### config.mk
export PLATFORM = ihp-sg13g2
export DESIGN_NAME = prg_ray_slot_alloc
export DESIGN_NICKNAME = d
export VERILOG_FILES = /design/src/rtl/prg_ray_slot_alloc.sv
export SDC_FILE = /design/constraint.sdc
export NUM_CORES = 1
export LEC_CHECK = 0
export BUFFER_PORTS_ARGS = -buffer_cell sg13g2_buf_2
export CORE_ASPECT_RATIO = 1.5
export CORE_MARGIN = 20
export CORE_UTILIZATION = 45
export DETAILED_ROUTE_END_ITERATION = 10
export GPL_ROUTABILITY_DRIVEN = 0
export PLACE_DENSITY = 0.65
export SLEW_MARGIN = 20
export SYNTH_ARGS = -nofsm -noshare
export SYNTH_HDL_FRONTEND = slang
export SYNTH_SLANG_ARGS = --single-unit
### constraint.sdc
create_clock -name clk -period 2.5 [get_ports clk]
set_input_delay 0.25 -clock clk [delete_from_list [all_inputs] [get_ports clk]]
set_output_delay 0.25 -clock clk [all_outputs]
set_load 0.02 [all_outputs]
### src/rtl/prg_ray_slot_alloc.sv
// Ray-slot allocator: tags PRG rays with free ray IDs, recycles retired IDs.
// Keeps a pixelID per slot so retires can report which pixel finished.
package prg_pkg;
  typedef logic [15:0] pixelID_t;
  typedef struct packed {
    logic [31:0] origin;
    logic [31:0] dir;
    pixelID_t    pixelID;
  } prg_ray_t;
endpackage

module prg_ray_slot_alloc
  import prg_pkg::*;
#(
  parameter int NUM_SLOTS = 16,
  parameter int ID_W = $clog2(NUM_SLOTS)
) (
  input  logic                 clk,
  input  logic                 rst,
  input  logic                 prg_valid,
  input  prg_ray_t             prg_data,
  output logic                 prg_stall,
  output logic                 sh_valid,
  output prg_ray_t             sh_data,
  output logic [ID_W-1:0]      sh_rayID,
  input  logic                 sh_stall,
  input  logic                 ret_valid,
  input  logic [ID_W-1:0]      ret_rayID,
  output logic                 ret_pix_valid,
  output pixelID_t             ret_pixelID,
  output logic [ID_W:0]        num_free,
  output logic                 err
);

  typedef enum logic {INIT, RUN} state_t;

  localparam logic [ID_W-1:0] LAST = ID_W'(NUM_SLOTS - 1);
  localparam logic [ID_W-1:0] INC  = ID_W'(1);
  localparam logic [ID_W:0]   ONE  = (ID_W+1)'(1);

  state_t               state;
  logic [ID_W-1:0]      init_cnt;
  logic [ID_W-1:0]      head;
  logic [ID_W-1:0]      tail;
  logic [NUM_SLOTS-1:0] in_use;
  logic [ID_W-1:0]      free_list [NUM_SLOTS];
  pixelID_t             pix_tab [NUM_SLOTS];

  logic            xfer;
  logic            ret_ok;
  logic            ret_bad;
  logic [ID_W-1:0] pop_id;

  assign pop_id    = free_list[head];
  assign prg_stall = (state != RUN) | (num_free == '0)
                   | (sh_valid & sh_stall);
  assign xfer      = prg_valid & ~prg_stall;
  assign ret_ok    = (state == RUN) & ret_valid & in_use[ret_rayID];
  assign ret_bad   = ret_valid & ~ret_ok;

  // Storage arrays: contents are rebuilt by INIT, so no reset needed.
  always_ff @(posedge clk) begin
    if (state == INIT)
      free_list[init_cnt] <= init_cnt;
    else if (ret_ok)
      free_list[tail] <= ret_rayID;
    if (xfer)
      pix_tab[pop_id] <= prg_data.pixelID;
  end

  always_ff @(posedge clk or negedge rst) begin
    if (!rst) begin
      state         <= INIT;
      init_cnt      <= '0;
      head          <= '0;
      tail          <= '0;
      in_use        <= '0;
      num_free      <= '0;
      sh_valid      <= 1'b0;
      sh_data       <= '0;
      sh_rayID      <= '0;
      ret_pix_valid <= 1'b0;
      ret_pixelID   <= '0;
      err           <= 1'b0;
    end else begin
      err           <= err | ret_bad;
      ret_pix_valid <= ret_ok;
      unique case (state)
        INIT: begin
          init_cnt <= init_cnt + INC;
          num_free <= num_free + ONE;
          if (init_cnt == LAST)
            state <= RUN;
        end
        RUN: begin
          if (xfer) begin
            head           <= head + INC;
            in_use[pop_id] <= 1'b1;
          end
          if (ret_ok) begin
            tail              <= tail + INC;
            in_use[ret_rayID] <= 1'b0;
            ret_pixelID       <= pix_tab[ret_rayID];
          end
          unique case ({xfer, ret_ok})
            2'b10:   num_free <= num_free - ONE;
            2'b01:   num_free <= num_free + ONE;
            default: num_free <= num_free;
          endcase
        end
        default: state <= INIT;
      endcase
      if (xfer) begin
        sh_valid <= 1'b1;
        sh_data  <= prg_data;
        sh_rayID <= pop_id;
      end else if (sh_valid & ~sh_stall) begin
        sh_valid <= 1'b0;
      end
    end
  end

endmodule

==> impl_metrics.env <==
export IMPL_htreeDepth=4
export IMPL_netlist_instances=1481
export IMPL_cts_setup_buffers=0
export IMPL_finalCritPeriodShare_pct=92.63
export IMPL_power_internal_uw=21450
export IMPL_worst_slack_ns=0.1844
export IMPL_avgRoutedWirePerCell_um=35.44
export IMPL_gr_total_overflow=0
export IMPL_fillers=4335
export IMPL_synth_top_cell_area_share_pct=58.00
export IMPL_synthSimpleGateAreaFrac_pct=3.831
export IMPL_critPathRequiredTime_ns=2.69
export IMPL_route_top_layer_used="Metal5"
export IMPL_vias=13160
export IMPL_drive_above_1_share_pct=15.78
export IMPL_path_buf_inv=4
export IMPL_io_pins=198
export IMPL_clk_pin_slew_ns=0.02
export IMPL_cts_tree="built"
export IMPL_wl_metal4_mm=2.263
export IMPL_synth_main_ff_cell="dfrbpq_1"
export IMPL_path_cells="buf_2 -> mux4_1 -> mux4_1 -> buf_1 -> nand2_1 -> nor4_1 -> buf_2 -> buf_1 -> mux2_1"
export IMPL_fin_skew_ns=0.007967
export IMPL_grt_pass1_vias=14040
export IMPL_powerDensity_nw_per_um2=590.1
export IMPL_die_w_um=279.2
export IMPL_cp_max_fo=8
export IMPL_status="finished, violations left"
export IMPL_grt_max_degree=17
export IMPL_worstHoldPathType="input port to register"
export IMPL_maxSlewViolCount=0
export IMPL_avgSynthCellArea_um2=26.07
export IMPL_io_buffers=197
export IMPL_core_area_um2=84770
export IMPL_yosysTopAreaCell="dfrbpq_1"
export IMPL_ff2ff_setup_slack_ns=0.18
export IMPL_die_area_um2=111300
export IMPL_swShare_pct=20.89
export IMPL_wl_metal3_mm=29.67
export IMPL_wl_mm=74.77
export IMPL_syn_cell_area_um2=38600
export IMPL_antenna_found_initial=0
export IMPL_vdd_drop_max_mv=6.159
export IMPL_p_clk_share_pct=25.9
export IMPL_detailedRoute_firstPassIterationCount=5
export IMPL_grt_pass1_wl_mm=110.8
export IMPL_start_kind="register"
export IMPL_fin_nets=2193
export IMPL_tns_ns=0
export IMPL_cp_slowest_cell="dfrbpq_1"
export IMPL_drt_iter0_drc=736
export IMPL_seqPwrFrac_pct=53.7
export IMPL_synth_xor_area_share_pct=0.6392
export IMPL_dp_slack_ns=0.1522
export IMPL_cts_root_buf="buf_16"
export IMPL_synth_compound_area_share_pct=3.440
export IMPL_layout_commonest_cell="dfrbpq_1"
export IMPL_final_min_clock_period_ns=2.316
export IMPL_failed_checks="fanout limit"
export IMPL_taps=0
export IMPL_final_cell_mix="dfrbpq_1, mux2_1, tiehi"
export IMPL_tightest_slew_ns=0.5852
export IMPL_setup_worst_path_class="register to register"
export IMPL_synth_comb_area_leader="multiplexers"
export IMPL_diodes=0
export IMPL_synth_seq_cells=457
export IMPL_start_util_pct=45.54
export IMPL_clkLatencyLatePin_ns=0.32
export IMPL_drcViolationCount=0
export IMPL_drv_fanout=1
export IMPL_cp_end_kind="register"
export IMPL_cts_resized=0
export IMPL_p_leak_uw=2.767
export IMPL_cts_buffer_depth=3
export IMPL_area_delta_synth_final_pct=19.01
export IMPL_synth_mux_area_share_pct=27.61
export IMPL_combPwrFrac_pct=20.4
export IMPL_report_final_hold_viol_count=0
export IMPL_fmax_mhz=431.8
export IMPL_slew_headroom_pct=76.66
export IMPL_yosysSeqAreaShare_pct=58.00
export IMPL_cp_top_family="buffers and inverters"
export IMPL_num_rows=94
export IMPL_cts_hold_buffers_added=0
export IMPL_cp_slowest_stage_delay_ns=0.33
export IMPL_arrival_ns=2.51
export IMPL_multiInputGateArea_um2=13720
export IMPL_clock_sinks=457
export IMPL_avgViaCountPerCell=6.238
export IMPL_rsz0062_at_grt="false"
export IMPL_die_h_um=398.7
export IMPL_antenna_left=0
export IMPL_synth_distinct_cells=37
export IMPL_yosys_warnings=1
export IMPL_numCtsBuffers=75
export IMPL_wl_metal2_mm=42.80
export IMPL_grt_total_usage_pct=8.719
export IMPL_seqCellArea_um2=22390
export IMPL_power_switching_uw=5663
export IMPL_hpwl_mm=57.83
export IMPL_report_final_setup_viol=0
export IMPL_synthTopCellsByArea="dfrbpq_1, mux2_1, mux4_1"
export IMPL_cap_violations=0
[worst paths after layout]
kind	to	start	cells after the start
setup reg to reg	pix_tab[7][8]	head[2]	9
setup / recovery	pix_tab[7][8]	head[2]	9
hold reg to reg	sh_rayID[2]	sh_rayID[2]	2
min in group asynchronous	head[2]	rst	1
max in group asynchronous	sh_data[5]	rst	4
hold / removal	sh_data[77]	prg_data[77]	2
[synthesized netlist by cell type, types with 8 or more instances]
master,n
a21oi_1,36
a221oi_1,8
a22oi_1,58
and2_1,9
buf_1,77
buf_2,27
buf_4,27
buf_8,29
dfrbpq_1,457
inv_1,68
mux2_1,370
mux4_1,102
nand2_1,33
nand2_2,12
nand2b_1,8
nand3_1,12
nor2_1,40
nor2b_1,9
nor3_1,18
o21ai_1,24
xnor2_1,14
[area by class of cell]
cell class,instances,share of cell area [%]
clock buffers,82,8.096
clock inverters,1,0.01185
inverters,70,0.8451
multi-input cells,788,29.85
flip-flops and latches,457,48.73
tie cells,320,5.055
repair buffers,392,7.409
[flip-flops by register name, indices dropped and copies added (netlist names)]
name	count
sh_rayID	4
sh_data	80
ret_pix_valid	1
pix_tab	256
err	1
tail	4
sh_valid	1
num_free	5
free_list	64
head	4
init_cnt	4
ret_pixelID	16
in_use	16
state	1
[per-layer routing]
layer | global-route usage (%) | vias up
Metal5 | 0 | -
Metal2 | 23.03 | 6177
Metal3 | 12.45 | 268
Metal1 | - | 6705
Metal4 | 0.4567 | 12
[power by group through the flow]
stage	Sequential [µW]	Combinational, µW	Clock, µW
2_1_floorplan	14500	4250	0
3_3_place_gp	14600	5440	0
3_5_place_dp	14600	5520	0
4_1_cts	14600	5580	7070
5_1_grt	14800	5970	7340
6_report	14600	5540	7020
[metrics by stage]
stage	hold slack (ns)	cell area [µm²]	instances	power, µW	utilization, %
after global routing	0.05835	45940	2110	28080	54.20
after detailed placement	0.2777	42220	2027	20160	49.80
after floorplan	0.2609	40920	1800	18710	-
final	0.1218	45940	2110	27110	54.20
after CTS	0.05826	45940	2110	27230	54.20
after global placement	0.2741	42220	2027	20020	49.80
[kinds of logic after synthesis]
family / Yosys count
muxes: 475
DFF: 457
buffers and inverters: 235
and+or+nand+nor: 167
AOI/OAI and AO/OA: 129
xor gates and xnor gates: 17
other: 1
No activity file was read; power rests on OpenSTA's default activity.
